The PDK used here is ASAP7 with modified .lib files: the timing, capacitance and power values were changed, while the .lef, .gds and wire RC files are unchanged. All results below are for the modified .lib, and differ from what the original PDK gives.

$ cat src/rtl/jk_universal_register.sv
// Multi-mode WIDTH-bit register: hold, load, shift, modulo count, per-bit JK and toggle.
// Optional build macro JK_UNIV_REG_SATURATE_EN makes INC/DEC saturate instead of wrap.
module jk_universal_register #(
  parameter int unsigned      WIDTH       = 8,
  parameter logic [WIDTH-1:0] RESET_VALUE = '0,
  parameter logic [WIDTH-1:0] MAX_COUNT   = {WIDTH{1'b1}}
) (
  input  logic             clk,
  input  logic             rst,
  input  logic             en,
  input  logic [2:0]       mode,
  input  logic [WIDTH-1:0] d,
  input  logic [WIDTH-1:0] k,
  input  logic             sin_l,
  input  logic             sin_r,
  output logic [WIDTH-1:0] q,
  output logic [WIDTH-1:0] q_n,
  output logic             sout,
  output logic             tc
);

  typedef enum logic [2:0] {
    MODE_HOLD = 3'b000,
    MODE_LOAD = 3'b001,
    MODE_SHL  = 3'b010,
    MODE_SHR  = 3'b011,
    MODE_INC  = 3'b100,
    MODE_DEC  = 3'b101,
    MODE_JK   = 3'b110,
    MODE_TGL  = 3'b111
  } mode_e;

  logic [WIDTH-1:0] q_q;
  logic [WIDTH-1:0] q_d;
  mode_e            mode_sel;
  logic             at_top;
  logic             at_zero;
  logic             out_of_range;

  assign mode_sel     = mode_e'(mode);
  assign at_top       = (q_q >= MAX_COUNT);
  assign at_zero      = (q_q == '0);
  assign out_of_range = (q_q > MAX_COUNT);

  always_comb begin
    q_d = q_q;
    if (en) begin
      unique case (mode_sel)
        MODE_HOLD: q_d = q_q;
        MODE_LOAD: q_d = d;
        MODE_SHL:  q_d = {q_q[WIDTH-2:0], sin_l};
        MODE_SHR:  q_d = {sin_r, q_q[WIDTH-1:1]};
        MODE_INC: begin
`ifdef JK_UNIV_REG_SATURATE_EN
          q_d = at_top ? MAX_COUNT : q_q + WIDTH'(1);
`else
          q_d = at_top ? '0 : q_q + WIDTH'(1);
`endif
        end
        MODE_DEC: begin
          // Out-of-range values re-enter the count range at the top in both builds.
          if (out_of_range) begin
            q_d = MAX_COUNT;
          end else if (at_zero) begin
`ifdef JK_UNIV_REG_SATURATE_EN
            q_d = '0;
`else
            q_d = MAX_COUNT;
`endif
          end else begin
            q_d = q_q - WIDTH'(1);
          end
        end
        MODE_JK:  q_d = (d & ~q_q) | (~k & q_q);
        MODE_TGL: q_d = q_q ^ d;
        default:  q_d = q_q;
      endcase
    end
  end

  // sout tracks the mode even while en=0; tc is gated by en.
  always_comb begin
    sout = 1'b0;
    tc   = 1'b0;
    unique case (mode_sel)
      MODE_SHL: sout = q_q[WIDTH-1];
      MODE_SHR: sout = q_q[0];
      MODE_INC: tc   = en & at_top;
      MODE_DEC: tc   = en & at_zero;
      default: begin
        sout = 1'b0;
        tc   = 1'b0;
      end
    endcase
  end

  always_ff @(posedge clk) begin
    if (rst) begin
      q_q <= RESET_VALUE;
    end else begin
      q_q <= q_d;
    end
  end

  assign q   = q_q;
  assign q_n = ~q_q;

endmodule
$ cat config.mk
export PLATFORM = asap7
export DESIGN_NAME = jk_universal_register
export DESIGN_NICKNAME = d
export VERILOG_FILES = /design/src/rtl/jk_universal_register.sv
export SDC_FILE = /design/constraint.sdc
export NUM_CORES = 1
export LEC_CHECK = 0
export BC_NLDM_LIB_FILES = /design/modified/asap7sc7p5t_AO_RVT_FF_nldm_211120.lib /design/modified/asap7sc7p5t_INVBUF_RVT_FF_nldm_220122.lib /design/modified/asap7sc7p5t_OA_RVT_FF_nldm_211120.lib /design/modified/asap7sc7p5t_SIMPLE_RVT_FF_nldm_211120.lib /design/modified/asap7sc7p5t_SEQ_RVT_FF_nldm_220123.lib
export BUFFER_PORTS_ARGS = -buffer_cell BUFx2_ASAP7_75t_R
export CAP_MARGIN = 30
export CELL_PAD_IN_SITES_DETAIL_PLACEMENT = 0
export CELL_PAD_IN_SITES_GLOBAL_PLACEMENT = 1
export CORE_MARGIN = 0.5
export CORE_UTILIZATION = 38
export CORNER = BC
export CTS_BUF_LIST = BUFx8_ASAP7_75t_R
export DETAILED_ROUTE_END_ITERATION = 12
export PLACE_DENSITY_LB_ADDON = 0.1
export SYNTH_ARGS = -nofsm -noshare
export SYNTH_HDL_FRONTEND = slang
export SYNTH_SLANG_ARGS = --single-unit
export TNS_END_PERCENT = 50
$ cat constraint.sdc
# times in ps, capacitances in fF
create_clock -name clk -period 290 [get_ports clk]
set_input_delay 0 -clock clk [delete_from_list [all_inputs] [get_ports clk]]
set_output_delay 0 -clock clk [all_outputs]
set_load 1 [all_outputs]
$ cat asap7_excerpts/config.mk
# From asap7/config.mk (excerpt)
# The design's config.mk overrides what is set with ?=.
export DONT_USE_CELLS          = *x1p*_ASAP7* *xp*_ASAP7*
export DONT_USE_CELLS          += SDF* ICG*
export MIN_ROUTING_LAYER       ?= M2
export MIN_CLK_ROUTING_LAYER   ?= M4
export MAX_ROUTING_LAYER       ?= M7
$ cat asap7_excerpts/tech.lef
# From asap7/lef/asap7_tech_1x_201209.lef (excerpt)
LAYER M2
  TYPE ROUTING ;
  DIRECTION HORIZONTAL ;
  WIDTH 0.018 ;
  PITCH 0.045 0.036 ;
END M2
LAYER M3
  TYPE ROUTING ;
  DIRECTION VERTICAL ;
  PITCH 0.036 ;
  WIDTH 0.018 ;
END M3
LAYER M4
  TYPE ROUTING ;
  DIRECTION HORIZONTAL ;
  PITCH 0.048 ;
  WIDTH 0.024 ;
END M4
LAYER M5
  TYPE ROUTING ;
  DIRECTION VERTICAL ;
  PITCH 0.048 ;
  WIDTH 0.024 ;
END M5
LAYER M6
  TYPE ROUTING ;
  DIRECTION HORIZONTAL ;
  PITCH 0.064 ;
  WIDTH 0.032 ;
END M6
LAYER M7
  TYPE ROUTING ;
  DIRECTION VERTICAL ;
  PITCH 0.064 ;
  WIDTH 0.032 ;
  TYPE ROUTING ;
  DIRECTION VERTICAL ;
END M7
# From asap7/lef/asap7sc7p5t_28_R_1x_220121a.lef (excerpt)
SITE asap7sc7p5t
  CLASS CORE ;
  SIZE 0.054 BY 0.270 ;
END asap7sc7p5t
$ cat asap7_excerpts/setRC.tcl
# From asap7/setRC.tcl (excerpt)
# kohm/um and fF/um, for estimates until the routed wires are extracted.
set_layer_rc -layer M2 -resistance 4.62311E-02 -capacitance 1.84542E-01
set_layer_rc -layer M3 -resistance 3.63251E-02 -capacitance 1.53955E-01
set_layer_rc -layer M4 -resistance 2.03083E-02 -capacitance 1.89434E-01
set_layer_rc -layer M5 -resistance 1.93005E-02 -capacitance 1.71593E-01
set_layer_rc -layer M6 -resistance 1.18619E-02 -capacitance 1.76146E-01
set_layer_rc -layer M7 -resistance 1.25311E-02 -capacitance 1.47030E-01
set_wire_rc -signal -resistance 3.23151E-02 -capacitance 1.73323E-01
set_wire_rc -clock -resistance 5.13971E-02 -capacitance 1.44549E-01
$ cat asap7_excerpts/modified/cells.lib
/* modified .lib (not the original values) */
/* An excerpt, not the whole library; the values are the modified ones that the flow read. It holds,
   for a selection of cell families, the type with the most instances after synthesis of run 1. It
   also covers part of the worst setup path after layout of run 1. Some of that path's arcs have
   their delay table, with only the index points near the path's slews and loads. The other tables
   are samples, cut to their first index points. All files have the units and conditions of the
   first. Everything else is left out. */
/* /design/modified/asap7sc7p5t_AO_RVT_FF_nldm_211120.lib (modified) */
library (asap7sc7p5t_AO_RVT_FF_nldm_211120) {
  delay_model : table_lookup;
  capacitive_load_unit (1,ff);
  leakage_power_unit : "1pW";
  time_unit : "1ps";
  voltage_unit : "1V";
  input_threshold_pct_fall : 50;
  input_threshold_pct_rise : 50;
  nom_voltage : 0.77;
  output_threshold_pct_fall : 50;
  output_threshold_pct_rise : 50;
  slew_lower_threshold_pct_fall : 10;
  slew_lower_threshold_pct_rise : 10;
  slew_upper_threshold_pct_fall : 90;
  slew_upper_threshold_pct_rise : 90;
  lu_table_template (delay_template_7x7_x1) {
    variable_1 : input_net_transition;
    variable_2 : total_output_net_capacitance;
  }
  cell (AO21x1_ASAP7_75t_R) {
    area : 0.08748;
    leakage_power () {
      value : 62.3315;
    }
    pin (Y) {
      direction : output;
      function : "(A1 * A2) + (B)";
      max_capacitance : 46.08;
      timing () {
        related_pin : "A1";
        timing_sense : positive_unate;
        timing_type : combinational;
        cell_rise (delay_template_7x7_x1) {
          index_1 ("5, 10");
          index_2 ("0.72, 1.44, 2.88");
          values ( \
            "23.1343, 27.4021, 35.0464", \
            "24.7816, 29.0563, 36.6905" \
          );
        }
      }
    }
    pin (A1) {
      direction : input;
      capacitance : 0.700609;
    }
    pin (A2) {
      direction : input;
      capacitance : 0.716615;
    }
    pin (B) {
      direction : input;
      capacitance : 0.716943;
    }
  }
}
/* /design/modified/asap7sc7p5t_INVBUF_RVT_FF_nldm_220122.lib (modified) */
library (asap7sc7p5t_INVBUF_RVT_FF_nldm_211120) {
  lu_table_template (delay_template_7x7_x1) {
    variable_1 : input_net_transition;
    variable_2 : total_output_net_capacitance;
  }
  cell (BUFx3_ASAP7_75t_R) {
    area : 0.08748;
    leakage_power () {
      value : 87.4116;
    }
    pin (Y) {
      direction : output;
      function : "A";
      max_capacitance : 92.16;
      timing () {
        related_pin : "A";
        timing_sense : positive_unate;
        timing_type : combinational;
        cell_rise (delay_template_7x7_x1) {
          index_1 ("10, 20");
          index_2 ("1.44, 2.88");
          values ( \
            "22.186, 24.9741", \
            "26.7451, 29.5665" \
          );
        }
      }
    }
    pin (A) {
      direction : input;
      capacitance : 0.700448;
    }
  }
  cell (INVx1_ASAP7_75t_R) {
    area : 0.04374;
    leakage_power () {
      value : 38.4871;
    }
    pin (Y) {
      direction : output;
      function : "!A";
      max_capacitance : 46.08;
      timing () {
        related_pin : "A";
        timing_sense : negative_unate;
        timing_type : combinational;
        cell_rise (delay_template_7x7_x1) {
          index_1 ("10, 20");
          index_2 ("0.72, 1.44, 2.88");
          values ( \
            "11.3083, 15.0008, 21.5258", \
            "14.8536, 19.7584, 27.4871" \
          );
        }
      }
    }
    pin (A) {
      direction : input;
      capacitance : 0.676879;
    }
  }
}
/* /design/modified/asap7sc7p5t_OA_RVT_FF_nldm_211120.lib (modified) */
library (asap7sc7p5t_OA_RVT_FF_nldm_211120) {
  lu_table_template (delay_template_7x7_x1) {
    variable_1 : input_net_transition;
    variable_2 : total_output_net_capacitance;
  }
  power_lut_template (power_template_7x7_x1) {
    variable_1 : input_transition_time;
    variable_2 : total_output_net_capacitance;
  }
  cell (OA211x2_ASAP7_75t_R) {
    area : 0.11664;
    leakage_power () {
      value : 127.449;
    }
    pin (Y) {
      direction : output;
      function : "(A1 * B * C) + (A2 * B * C)";
      max_capacitance : 92.16;
      timing () {
        related_pin : "A2";
        timing_sense : positive_unate;
        timing_type : combinational;
        cell_rise (delay_template_7x7_x1) {
          index_1 ("5, 10, 20");
          index_2 ("1.44, 2.88");
          values ( \
            "22.6933, 26.1794", \
            "24.1355, 27.5684", \
            "27.5344, 30.944" \
          );
        }
      }
      internal_power () {
        related_pin : "C";
        when : "(!A1 * A2 * B)";
        rise_power (power_template_7x7_x1) {
          index_1 ("5, 10, 20");
          index_2 ("1.44, 2.88, 5.76");
          values ( \
            "0.208009, 0.213447, 0.221816", \
            "0.20608, 0.211334, 0.219776", \
            "0.203686, 0.208124, 0.210713" \
          );
        }
      }
    }
    pin (A1) {
      direction : input;
      capacitance : 0.541166;
    }
    pin (A2) {
      direction : input;
      capacitance : 0.570419;
    }
    pin (B) {
      direction : input;
      capacitance : 0.437017;
    }
    pin (C) {
      direction : input;
      capacitance : 0.447261;
    }
  }
}
/* /design/modified/asap7sc7p5t_SIMPLE_RVT_FF_nldm_211120.lib (modified) */
library (asap7sc7p5t_SIMPLE_RVT_FF_nldm_250407) {
  lu_table_template (delay_template_7x7) {
    variable_1 : input_net_transition;
    variable_2 : total_output_net_capacitance;
  }
  power_lut_template (power_template_7x7) {
    variable_1 : input_transition_time;
    variable_2 : total_output_net_capacitance;
  }
  cell (AND2x2_ASAP7_75t_R) {
    area : 0.08748;
    cell_leakage_power : 91.3895;
    leakage_power () {
      value : 91.3895;
    }
    pin (Y) {
      direction : output;
      function : "(A * B)";
      max_capacitance : 92.16;
      timing () {
        related_pin : "A";
        timing_sense : positive_unate;
        timing_type : combinational;
        cell_rise (delay_template_7x7) {
          index_1 ("5, 10");
          index_2 ("1.44, 2.88");
          values ( \
            "19.4975, 22.8361", \
            "20.7989, 24.1343" \
          );
        }
      }
      internal_power () {
        related_pin : "B";
        rise_power (power_template_7x7) {
          index_1 ("5, 10, 20");
          index_2 ("1.44, 2.88, 5.76");
          values ( \
            "0.65832, 0.680304, 0.701464", \
            "0.648366, 0.667582, 0.690882", \
            "0.635838, 0.647724, 0.672682" \
          );
        }
      }
    }
    pin (A) {
      direction : input;
      capacitance : 0.63339;
    }
    pin (B) {
      direction : input;
      capacitance : 0.646252;
    }
  }
  cell (MAJx2_ASAP7_75t_R) {
    area : 0.13122;
    cell_leakage_power : 132.383;
    leakage_power () {
      value : 132.383;
    }
    pin (Y) {
      direction : output;
      function : "(A * B) + (A * C) + (B * C)";
      max_capacitance : 92.16;
      timing () {
        related_pin : "A";
        timing_sense : positive_unate;
        timing_type : combinational;
        cell_rise (delay_template_7x7) {
          index_1 ("5, 10, 20");
          index_2 ("1.44, 2.88");
          values ( \
            "19.2577, 22.2371", \
            "20.9314, 23.9062", \
            "24.2422, 27.2082" \
          );
        }
      }
    }
    pin (A) {
      direction : input;
      capacitance : 0.838313;
    }
    pin (B) {
      direction : input;
      capacitance : 1.58839;
    }
    pin (C) {
      direction : input;
      capacitance : 1.36787;
    }
  }
  cell (NAND2x1_ASAP7_75t_R) {
    area : 0.08748;
    cell_leakage_power : 78.1344;
    leakage_power () {
      value : 78.1344;
    }
    pin (Y) {
      direction : output;
      function : "(!A) + (!B)";
      max_capacitance : 46.08;
      timing () {
        related_pin : "A";
        timing_sense : negative_unate;
        timing_type : combinational;
        cell_rise (delay_template_7x7) {
          index_1 ("5, 10, 20");
          index_2 ("0.72, 1.44");
          values ( \
            "11.7875, 14.8309", \
            "14.2788, 17.3405", \
            "18.6873, 22.3302" \
          );
        }
      }
    }
    pin (A) {
      direction : input;
      capacitance : 1.04661;
    }
    pin (B) {
      direction : input;
      capacitance : 1.04813;
    }
  }
  cell (NOR2x1_ASAP7_75t_R) {
    area : 0.08748;
    cell_leakage_power : 50.9189;
    leakage_power () {
      value : 50.9189;
    }
    pin (Y) {
      direction : output;
      function : "(!A * !B)";
      max_capacitance : 46.08;
      timing () {
        related_pin : "A";
        timing_sense : negative_unate;
        timing_type : combinational;
        cell_rise (delay_template_7x7) {
          index_1 ("5, 10");
          index_2 ("0.72, 1.44, 2.88");
          values ( \
            "13.1111, 16.7614, 23.901", \
            "15.4661, 19.2329, 26.4082" \
          );
        }
      }
    }
    pin (A) {
      direction : input;
      capacitance : 1.29643;
    }
    pin (B) {
      direction : input;
      capacitance : 1.31399;
    }
  }
  cell (OR3x1_ASAP7_75t_R) {
    area : 0.08748;
    cell_leakage_power : 97.561;
    leakage_power () {
      value : 97.561;
    }
    pin (Y) {
      direction : output;
      function : "(A) + (B) + (C)";
      max_capacitance : 46.08;
      timing () {
        related_pin : "A";
        timing_sense : positive_unate;
        timing_type : combinational;
        cell_fall (delay_template_7x7) {
          index_1 ("20, 40, 80");
          index_2 ("0.72, 1.44");
          values ( \
            "33.5601, 37.4402", \
            "40.3305, 44.3422", \
            "50.397, 54.4899" \
          );
        }
      }
    }
    pin (A) {
      direction : input;
      capacitance : 0.692917;
    }
    pin (B) {
      direction : input;
      capacitance : 0.649978;
    }
    pin (C) {
      direction : input;
      capacitance : 0.685044;
    }
  }
  cell (OR3x2_ASAP7_75t_R) {
    area : 0.10206;
    pin (Y) {
      direction : output;
      function : "(A) + (B) + (C)";
      max_capacitance : 92.16;
      timing () {
        related_pin : "A";
        timing_sense : positive_unate;
        timing_type : combinational;
        cell_fall (delay_template_7x7) {
          index_1 ("10, 20, 40");
          index_2 ("1.44, 2.88, 5.76");
          values ( \
            "36.4134, 40.8389, 48.0274", \
            "40.7463, 45.1624, 52.3394", \
            "49.074, 53.5739, 60.7736" \
          );
        }
      }
    }
    pin (A) {
      direction : input;
      capacitance : 0.693845;
    }
    pin (B) {
      direction : input;
      capacitance : 0.649922;
    }
    pin (C) {
      direction : input;
      capacitance : 0.682012;
    }
  }
  cell (OR5x2_ASAP7_75t_R) {
    area : 0.13122;
    pin (Y) {
      direction : output;
      function : "(A) + (B) + (C) + (D) + (E)";
      max_capacitance : 92.16;
      timing () {
        related_pin : "A";
        timing_sense : positive_unate;
        timing_type : combinational;
        cell_fall (delay_template_7x7) {
          index_1 ("10, 20, 40");
          index_2 ("1.44, 2.88");
          values ( \
            "50.426, 55.8693", \
            "54.1126, 59.5597", \
            "62.3694, 67.7709" \
          );
        }
      }
    }
    pin (A) {
      direction : input;
      capacitance : 0.601299;
    }
    pin (B) {
      direction : input;
      capacitance : 0.553896;
    }
    pin (C) {
      direction : input;
      capacitance : 0.551787;
    }
    pin (D) {
      direction : input;
      capacitance : 0.551656;
    }
    pin (E) {
      direction : input;
      capacitance : 0.596147;
    }
  }
  cell (XNOR2x2_ASAP7_75t_R) {
    area : 0.16038;
    cell_leakage_power : 137.385;
    leakage_power () {
      value : 137.385;
    }
    pin (Y) {
      direction : output;
      function : "(A * B) + (!A * !B)";
      max_capacitance : 92.16;
      timing () {
        related_pin : "A";
        timing_sense : non_unate;
        timing_type : combinational;
        cell_rise (delay_template_7x7) {
          index_1 ("5, 10, 20");
          index_2 ("1.44, 2.88");
          values ( \
            "27.5779, 30.5936", \
            "29.1146, 32.1375", \
            "31.8042, 34.8231" \
          );
        }
      }
    }
    pin (A) {
      direction : input;
      capacitance : 1.16882;
    }
    pin (B) {
      direction : input;
      capacitance : 1.09549;
    }
  }
}
/* /design/modified/asap7sc7p5t_SEQ_RVT_FF_nldm_220123.lib (modified) */
library (asap7sc7p5t_SEQ_RVT_FF_nldm_220123) {
  lu_table_template (delay_template_7x7) {
    variable_1 : input_net_transition;
    variable_2 : total_output_net_capacitance;
  }
  power_lut_template (passive_power_template_7x1) {
    variable_1 : input_transition_time;
  }
  cell (DFFHQNx1_ASAP7_75t_R) {
    area : 0.2916;
    leakage_power () {
      value : 156.726;
    }
    pin (QN) {
      direction : output;
      function : "IQN";
      max_capacitance : 46.08;
    }
    pin (CLK) {
      direction : input;
      capacitance : 0.662953;
      internal_power () {
        when : "(!D * !QN)";
        fall_power (passive_power_template_7x1) {
          index_1 ("5, 10");
          values ( \
            "0.715339, 0.709565" \
          );
        }
      }
    }
    pin (D) {
      direction : input;
      capacitance : 0.789114;
    }
    ff (IQN,IQNN) {
      clocked_on : "CLK";
      next_state : "!D";
    }
  }
  cell (DFFHQNx2_ASAP7_75t_R) {
    area : 0.30618;
    pin (QN) {
      direction : output;
      function : "IQN";
      max_capacitance : 92.16;
      timing () {
        related_pin : "CLK";
        timing_sense : non_unate;
        timing_type : rising_edge;
        cell_fall (delay_template_7x7) {
          index_1 ("10, 20");
          index_2 ("1.44, 2.88, 5.76");
          values ( \
            "67.1552, 73.7704, 84.3391", \
            "71.5846, 78.1987, 88.7663" \
          );
        }
      }
    }
    pin (CLK) {
      direction : input;
      capacitance : 0.662888;
    }
    pin (D) {
      direction : input;
      capacitance : 0.789372;
    }
    ff (IQN,IQNN) {
      clocked_on : "CLK";
      next_state : "!D";
    }
  }
}
# results with the modified .lib
== The excerpt's cells in the synthesized netlist of run 1 ==
Cells by type
  OA211x2: count 17, total area 1.983 um^2
  AND2x2: count 17, total area 1.487 um^2
  INVx1: count 14, total area 0.612 um^2
  AO21x1: count 11, total area 0.962 um^2
  DFFHQNx1: count 8, total area 2.333 um^2
  OR3x1: count 8, total area 0.700 um^2
  XNOR2x2: count 7, total area 1.123 um^2
  NOR2x1: count 7, total area 0.612 um^2
  BUFx3: count 6, total area 0.525 um^2
  NAND2x1: count 5, total area 0.437 um^2
  MAJx2: count 1, total area 0.131 um^2
  OR5x2: count 1, total area 0.131 um^2
  OR3x2: count 1, total area 0.102 um^2
  other types (26): count 86, total area 9.798 um^2
  all cells: count 189, total area 20.937 um^2

== Slew, load and delay along the final worst setup path of run 1 ==
Loads are pin plus wire capacitance. Wire resistance can move a delay away from a plain table lookup.
Launch
  path kind: reg-to-output
  clock arrival at the launching flip-flop: 57.4 ps
Arcs
  DFFHQNx2: arc CLK to QN, edge in and out rise to fall, wire delay to the input 0.0 ps, input slew 15.7 ps, fanout 4, load capacitance 3.21 fF, arc delay 77.4 ps
  OR5x2: arc A to Y, edge in and out fall to fall, wire delay to the input 0.4 ps, input slew 35.6 ps, fanout 2, load capacitance 2.12 fF, arc delay 63.1 ps
  OR3x2: arc A to Y, edge in and out fall to fall, wire delay to the input 0.2 ps, input slew 24.0 ps, fanout 3, load capacitance 4.14 fF, arc delay 49.7 ps
  OR3x1: arc A to Y, edge in and out fall to fall, wire delay to the input 0.8 ps, input slew 27.3 ps, fanout 1, load capacitance 0.83 fF, arc delay 36.6 ps
  INVx1: arc A to Y, edge in and out fall to rise, wire delay to the input 0.1 ps, input slew 14.9 ps, fanout 1, load capacitance 0.63 fF, arc delay 12.5 ps
  OA211x2: arc A2 to Y, edge in and out rise to rise, wire delay to the input 0.0 ps, input slew 14.0 ps, fanout 1, load capacitance 0.84 fF, arc delay 24.0 ps
  BUFx3: arc A to Y, edge in and out rise to rise, wire delay to the input 0.1 ps, input slew 10.3 ps, fanout 1, load capacitance 1.13 fF, arc delay 21.7 ps
End of the path
  arrival time: 344.0 ps
  data required time: 290.0 ps
  slack: -54.0 ps

# results with the modified .lib
==> results.json, run 1 <==
{
  "reg2reg_depth": 7,
  "ant_nets": 0,
  "register_area_sq_um": 2.35,
  "ios": 42,
  "io_buffers": 41,
  "largest_register_ffs": 8,
  "min_period_ps": 344,
  "grt_usage": 0.110,
  "synth_area_per_cell_sq_um": 0.111,
  "m2_usage": 0.254,
  "route.detailed.drc": 0,
  "wl_per_cell_um": 1.98,
  "setup_viol": 10,
  "syn_nets": 213,
  "crit_type": "reg2out",
  "placementRows": 27,
  "yosys_warnings": 1,
  "r2r_start": "q[0]",
  "grt_pass1_wl_um": 948,
  "synth_top_area_share": 0.111,
  "cp.arrival_ps": 344,
  "fmax_ghz": 2.91,
  "synth_seq_cells": 8,
  "placed_area_sq_um": 25.9,
  "fin_skew_ps": 1.75,
  "grtUsagem3": 0.231,
  "violations": "negative setup slack",
  "die_w_um": 8.42,
  "leakagePower_uw": 0.0185,
  "rsz0062_at_grt": "yes",
  "cts-root-buf": "BUFx8",
  "syn_area_sq_um": 20.9,
  "wl_um": 609,
  "startpoint_type": "register",
  "clock_latency_ps": 57,
  "finalNetCount": 278,
  "hold_start": "en",
  "synthDistinctLibCells": 39,
  "crit_family": "simple AND/OR/NAND/NOR gates",
  "cts_tree": "built",
  "die_area_sq_um": 70.9,
  "crit_path_top_delay_cell": "DFFHQNx2",
  "start_util": 0.391,
  "drive_gt1_frac": 0.621,
  "hold_viol_final": 0,
  "num_antenna_cells": 0,
  "drt_pre_antenna_iters": 6,
  "tns_ps": -185,
  "place.gp.congestion": 0.513,
  "pwr-share-clk": 0.261,
  "path_max_fanout": 4,
  "synth.largest_area_cell": "DFFHQNx1",
  "power_frac_comb": 0.557,
  "area_delta_synth_final_pct": 33.1,
  "critPathMaxStageDelay_ps": 77,
  "p_int_uw": 178,
  "clockBufferDepth": 2,
  "switching_power_uw": 94.0,
  "grt_max_degree": 16,
  "gr-max-usage-layer": "M2",
  "nFillCells": 328,
  "final.period_utilization": 1.19,
  "die_y_um": 8.42,
  "slew_violations": 0,
  "p_seq_frac": 0.182,
  "dr_total_vias": 2154,
  "grt_pass1_vias": 2020,
  "ys_top_cells_by_area": "DFFHQNx1 11%, OA211x2 9.5%, OA21x2 7.8%, AND2x2 7.1%, AND3x1 5.4%",
  "final_common_cell": "BUFx2",
  "dr.first_iter.drc_count": 23,
  "vias_per_cell": 7.02,
  "reg2reg_slack_ps": -31,
  "slew_headroom": 0.593,
  "final_cell_mix": "43 x BUFx2, 26 x BUFx3, 17 x AND2x2, 17 x OA211x2, 16 x OA21x2",
  "cp.required_ps": 290,
  "final_area_sq_um": 27.9,
  "peakVddDrop_v": 0.00228,
  "p_sw_frac": 0.345,
  "cp_num_buf_inv": 2,
  "worst_slack_ps": -54.0,
  "coreArea_sq_um": 53.5,
  "cts.sinks": 8,
  "grtUsagem4": 0.0205,
  "status": "finished, violations left",
  "netlist_instances": 189,
  "synthArstFlopShare": 0,
  "p_per_area_nw_per_um2": 9770,
  "yosysSeqAreaShare": 0.111,
  "min_to": "q[2]",
  "cts_inserted_buffers": 3,
  "ys.flop_type": "DFFHQNx1",
  "cp-end-kind": "primary output",
  "drv_cap": 0,
  "crit_chain": "OR5x2 > OR3x2 > OR3x1 > INVx1 > OA211x2 > BUFx3",
  "tightest_slew_ps": 130,
  "hold_path.class": "in2reg",
  "multi_input_area_sq_um": 15.8,
  "htreeDepth": 1,
  "overflow": 0,
  "whs_path_depth": 3,
  "r2r_end": "q[2]",
  "clk_pin_slew_ps": 16,
  "dp_hpwl_um": 459
}
[worst register-to-register path, delay by kind of cell, from the launching register on]
kind	cells	stage delay (ps)
AOI/OAI and AO/OA	2	73
DFF	1	77
and+or+nand+nor	3	106
buffers and inverters	2	63
[per-layer routing]
metal / vias up / routed length [um]
M5: 0 / 12
M1: 817 / -
M2: 1141 / 233
M4: 25 / 52
M7: - / 0
M6: 0 / 0
M3: 171 / 311
[Yosys cell counts, drive strengths merged, types with 2 or more instances]
library cell	n
AND2	18
OA31	2
OR2	4
XNOR2	8
OR3	9
AND3	13
DFFHQN	8
OA211	17
AOI211	2
AO32	5
AO221	4
NAND2	5
OAI21	4
BUF	18
AND4	3
AOI21	4
OR5	3
OA21	16
AO21	11
OR4	4
NOR2	7
INV	18
[power groups by stage]
stage,combinational [uW],clock (uW),sequential [uW]
finish,152,71.0,49.6
global placement,138,0,51.5
floorplan,106,0,50.7
global route,157,71.5,49.8
CTS,144,69.7,49.5
detailed placement,139,0,51.7
[worst max-delay path by stage]
stage,start,end,depth (start not counted)
6_report,q[0],tc,6
5_1_grt,q[0],tc,6
4_1_cts,q[0],tc,6
3_5_place_dp,q[1],q[2],6
3_3_place_gp,q[1],q[2],6
2_1_floorplan,q[1],q[7],6
[cells by family after synthesis]
| kind of cell | Yosys count | synth area share |
|---|---|---|
| buffers and inverters | 36 | 0.139 |
| AOI/OAI and AO/OA | 68 | 0.380 |
| xor gates and xnor gates | 8 | 0.0620 |
| DFF | 8 | 0.111 |
| and+or+nand+nor | 68 | 0.302 |
| adders and majority gates | 1 | 0.00627 |
[through the flow]
| step | util | total power (uW) | setup slack (ps) | hold slack [ps] | instances |
|---|---|---|---|---|---|
| after global placement | 0.483 | 190 | -22.7 | 28.9 | 292 |
| final | 0.520 | 272 | -54.0 | 1.08 | 307 |
| after floorplan | - | 156 | -34.5 | 1.49 | 189 |
| after detailed placement | 0.483 | 190 | -28.6 | 28.8 | 292 |
| after CTS | 0.507 | 263 | -50.2 | 0.587 | 303 |
| after global routing | 0.520 | 278 | -59.1 | 4.73 | 307 |
[layout make-up]
class | instances | area share
clock buffer | 3 | 0.0188
tap | 54 | 0.0565
timing repair buffer | 78 | 0.238
sequential | 8 | 0.0842
multi-input combinational | 145 | 0.566
inverter | 18 | 0.0345
clock inverter | 1 | 0.00157
[timing repair]
action / 4_1_cts / 5_1_grt
gates resized for setup: 6 / 11
endpoints found under the setup margin: 7 / 10
setup buffers: 4 / 4
pin swaps: 3 / 5
hold buffers: 3 / 0
hold endpoints to repair: 2 / 0
No activity file was read; power rests on OpenSTA's default activity.
==> run 2, diff against run 1 <==
- BUFFER_PORTS_ARGS: -buffer_cell BUFx2_ASAP7_75t_R -> -buffer_cell BUFx4_ASAP7_75t_R
- CORE_MARGIN: 0.5 -> 1.2
- GPL_TIMING_DRIVEN: not set -> 0
# results with the modified .lib
==> run 2 against run 1 <==
Compared with the run above: the run still ends with negative setup slack unresolved; critical path depth unchanged; global-route usage fell by 3.3 points; total power increased by 1.6%; largest cell class unchanged.
==> results.json, run 2 (same netlist as run 1, synthesis figures left out) <==
{
  "die_w_um": 9.82,
  "cp_num_buf_inv": 2,
  "placementRows": 26,
  "cp.required_ps": 290,
  "peakVddDrop_v": 0.00219,
  "final.period_utilization": 1.17,
  "tns_ps": -141,
  "cts.sinks": 8,
  "ios": 42,
  "finalNetCount": 267,
  "clk_pin_slew_ps": 16,
  "drt_pre_antenna_iters": 4,
  "wl_um": 609,
  "final_common_cell": "BUFx4",
  "vias_per_cell": 6.89,
  "violations": "negative setup slack",
  "slew_headroom": 0.782,
  "grt_usage": 0.0769,
  "fin_skew_ps": 2.00,
  "coreArea_sq_um": 51.6,
  "htreeDepth": 1,
  "rsz0062_at_grt": "yes",
  "cp.arrival_ps": 340,
  "dr.first_iter.drc_count": 46,
  "clockBufferDepth": 2,
  "hold_viol_final": 0,
  "cp-end-kind": "primary output",
  "fmax_ghz": 2.94,
  "grt_pass1_vias": 1977,
  "total_power_uw": 277,
  "preCtsSetupSlack_ps": -47.2,
  "die_y_um": 9.82,
  "clock_latency_ps": 57,
  "crit_family": "simple AND/OR/NAND/NOR gates",
  "cts-root-buf": "BUFx8",
  "ant_nets": 0,
  "final_cell_mix": "39 x BUFx4, 17 x AND2x2, 17 x OA211x2, 16 x OA21x2, 13 x INVx1",
  "crit_type": "reg2out",
  "min_period_ps": 340,
  "dr_total_vias": 2026,
  "io_buffers": 40,
  "die_area_sq_um": 96.5,
  "crit_path_top_delay_cell": "DFFHQNx2",
  "slew_violations": 0,
  "final_area_sq_um": 28.7,
  "hold_slack_ps": 3.99,
  "path_max_fanout": 3,
  "route.detailed.drc": 0,
  "area_delta_synth_final_pct": 36.9,
  "num_antenna_cells": 0,
  "setup_viol": 7,
  "wl_per_cell_um": 2.07,
  "leakagePower_uw": 0.0194,
  "place.gp.congestion": 0.529,
  "overflow": 0,
  "p_per_area_nw_per_um2": 9650,
  "crit_chain": "OR5x2 > OR3x2 > OR3x1 > INVx1 > OA211x2 > BUFx6f",
  "worst_slack_ps": -49.7,
  "grt_max_degree": 11,
  "hold_path.class": "in2reg",
  "grt_pass1_wl_um": 977,
  "start_util": 0.406,
  "drive_gt1_frac": 0.612,
  "cts_tree": "built",
  "cts_inserted_buffers": 3,
  "startpoint_type": "register",
  "dp_hpwl_um": 463,
  "placed_area_sq_um": 26.6,
  "tightest_slew_ps": 69.8,
  "largest_register_ffs": 8,
  "status": "finished, violations left",
  "drv_cap": 0,
  "critPathMaxStageDelay_ps": 78
}
==> run 2: cell count changes in the layout (fill, tap and decap cells not counted), sizes merged <==
cell / change
BUF: -11
==> run 2: tightest hold or removal path: cells and delay by family <==
kind | cells | cell delay, ps
buffers and inverters | 1 | 32
and+or+nand+nor | 1 | 19
AOI/OAI and AO/OA | 1 | 28
==> run 2: timing repair <==
action                                 CTS  global route
setup buffers                            8             3
pin swaps                               10             3
endpoints found under the hold margin    2             0
resized for setup                       20             2
setup endpoints to repair                8             9
hold buffers                             3             0
==> run 2: per-stage QoR <==
step,utilization,instances
global route,0.556,294
finish,0.556,294
CTS,0.566,296
floorplan,-,189
detailed placement,0.516,281
global placement,0.516,281
==> run 2: power breakdown <==
group / internal (uW) / leakage, uW / total, uW / switching, uW
clock: 47.9 / 0.000325 / 69.6 / 21.8
sequential: 46.1 / 0.00143 / 49.1 / 3.03
combinational: 90.7 / 0.0176 / 158 / 67.2
==> run 2: worst paths after layout <==
kind              slack, ps  startpoint  endpoint  depth (start not counted)
setup / recovery        -50        q[0]        tc                          6
hold / removal            4          en      q[2]                          3
setup reg to reg        -30        q[3]      q[4]                          6
hold reg to reg         123        q[0]      q[0]                          2
==> run 2: area by class of cell <==
| class | instances | area [sq um] |
|---|---|---|
| plain buffers | 15 | 1.78 |
| clock buffers | 3 | 0.525 |
| clock inverters | 1 | 0.0437 |
| fillers | 301 | 22.9 |
| inverters | 18 | 0.962 |
| multi-input cells | 145 | 16.1 |
| flip-flops and latches | 8 | 2.36 |
| well taps | 52 | 1.52 |
| repair buffers | 52 | 5.42 |
==> run 2: per-layer routing <==
| layer | up-vias | global-route usage | wire length (um) |
|---|---|---|---|
| M6 | 0 | 0 | 0 |
| M1 | 795 | - | - |
| M3 | 132 | 0.157 | 295 |
| M4 | 24 | 0.0165 | 54 |
| M5 | 0 | 0.0257 | 26 |
| M7 | - | 0 | 0 |
| M2 | 1075 | 0.170 | 233 |
==> run 3, diff against run 2 <==
- CELL_PAD_IN_SITES_DETAIL_PLACEMENT: 0 -> 1
- CELL_PAD_IN_SITES_GLOBAL_PLACEMENT: 1 -> 2
- CORE_UTILIZATION: 38 -> 30
- GPL_TIMING_DRIVEN: 0 -> not set
# results with the modified .lib
==> run 3 against run 2 <==
Compared with the run above: the flow still finishes with violations (negative setup slack); sequential power increased by 2%; core utilization shrank 12 points; wire length rose by 13%; final area up 2.8%; via count up 5.4%; critical path depth unchanged; worst setup slack improved by 6.5 ps; clock power increased by 0.6%; non-clock buffer count rose by 12; critical path type unchanged; total power up 0.59%; worst hold slack better by 1.5 ps; sequential share of layout area is 0.28 points lower.
==> results.json, run 3 (same netlist as run 1, synthesis figures left out) <==
{
  "clk_pin_slew_ps": 15,
  "ios": 42,
  "final_common_cell": "BUFx4",
  "leakagePower_uw": 0.0202,
  "startpoint": "q[0]",
  "cts_tree": "built",
  "cp-end-kind": "primary output",
  "die_w_um": 10.8,
  "ant_nets": 0,
  "violations": "negative setup slack",
  "finalNetCount": 279,
  "dr.first_iter.drc_count": 49,
  "cp.arrival_ps": 333,
  "r2r_start": "q[0]",
  "vias_per_cell": 6.80,
  "cts-root-buf": "BUFx8",
  "total_power_uw": 278,
  "place.gp.congestion": 0.566,
  "htreeDepth": 1,
  "fmax_ghz": 3.00,
  "die_area_sq_um": 116,
  "drive_gt1_frac": 0.622,
  "cts_inserted_buffers": 3,
  "dp_hpwl_um": 526,
  "wl_per_cell_um": 2.18,
  "gr-max-usage-layer": "M2",
  "crit_type": "reg2out",
  "hold_viol_final": 0,
  "tightest_slew_ps": 117,
  "worst_slack_ps": -43.2,
  "slew_violations": 0,
  "placed_area_sq_um": 27.4,
  "p_per_area_nw_per_um2": 9440,
  "start_util": 0.313,
  "peakVddDrop_v": 0.00271,
  "area_delta_synth_final_pct": 40.8,
  "utilization": 0.441,
  "setup_viol": 10,
  "grt_pass1_wl_um": 1050,
  "startpoint_type": "register",
  "tns_ps": -231,
  "status": "finished, violations left",
  "drv_cap": 0,
  "dr_total_vias": 2136,
  "final_cell_mix": "40 x BUFx4, 24 x BUFx3, 17 x AND2x2, 17 x OA211x2, 16 x OA21x2",
  "largest_register_ffs": 8,
  "grt_max_degree": 17,
  "fin_cells": 314,
  "cp.required_ps": 290,
  "min_period_ps": 333,
  "drt_pre_antenna_iters": 4,
  "die_y_um": 10.8,
  "wl_um": 686,
  "fin_skew_ps": 1.78,
  "num_antenna_cells": 0,
  "final.period_utilization": 1.15,
  "m2_usage": 0.166,
  "grtUsagem4": 0.0189,
  "hold_start": "en",
  "grt_usage": 0.0728,
  "overflow": 0,
  "final_area_sq_um": 29.5,
  "coreArea_sq_um": 66.9,
  "path_max_fanout": 3,
  "grtUsagem3": 0.148,
  "rsz0062_at_grt": "yes",
  "io_buffers": 41,
  "cts.sinks": 8,
  "clockBufferDepth": 2,
  "route.detailed.drc": 0,
  "grt_pass1_vias": 2077,
  "dp.cells": 298,
  "hold_path.class": "in2reg",
  "placementRows": 30,
  "clock_latency_ps": 57,
  "slew_headroom": 0.634
}
-- run 3: stage by stage --
| stage | hold slack (ps) | worst slack [ps] |
|---|---|---|
| after floorplan | 1.49 | -34.5 |
| after global routing | 7.92 | -49.3 |
| after global placement | 40.7 | -16.4 |
| final | 5.49 | -43.2 |
| after detailed placement | 39.9 | -23.2 |
| after CTS | 4.85 | -41.8 |
-- run 3: area by class of cell --
class	count	area [sq um]
multi-input cells	145	15.8
fillers	483	37.4
flip-flops and latches	8	2.35
well taps	60	1.75
inverters	18	0.962
clock inverters	1	0.0437
clock buffers	3	0.525
repair buffers	79	8.09
-- run 3: timing repair --
action | CTS | global route
hold buffers | 3 | 0
hold endpoints to repair | 2 | 0
setup buffers | 7 | 2
pin swaps | 5 | 6
gates resized for setup | 10 | 6
endpoints found under the setup margin | 10 | 12
-- run 3: routing by layer --
metal  up-vias  wire (um)
M4          25         58
M6           0          0
M7           -          0
M2        1159        270
M1         819          -
M3         133        337
M5           0         20
-- run 3: worst max-delay path, cell delays in order (launching register included) --
cell and delay, ps:
DFFHQNx2 77, OR5x2 61, OR3x2 44, OR3x1 34
INVx1 13, OA211x2 26, BUFx6f 21
-- run 3: where the power goes --
part | switching (uW) | total [uW] | leakage, uW | internal (uW)
Combinational | 66.9 | 158 | 0.0184 | 91.5
Sequential | 3.99 | 49.9 | 0.00139 | 45.9
Clock | 22.1 | 70.0 | 0.000325 | 47.9
Total | 92.9 | 278 | 0.0202 | 185
-- run 3: final timing paths --
path / end / slack (ps) / depth (start not counted)
setup / recovery: tc / -43 / 6
hold / removal: q[2] / 5 / 3
setup reg to reg: q[7] / -36 / 7
hold reg to reg: q[5] / 144 / 3
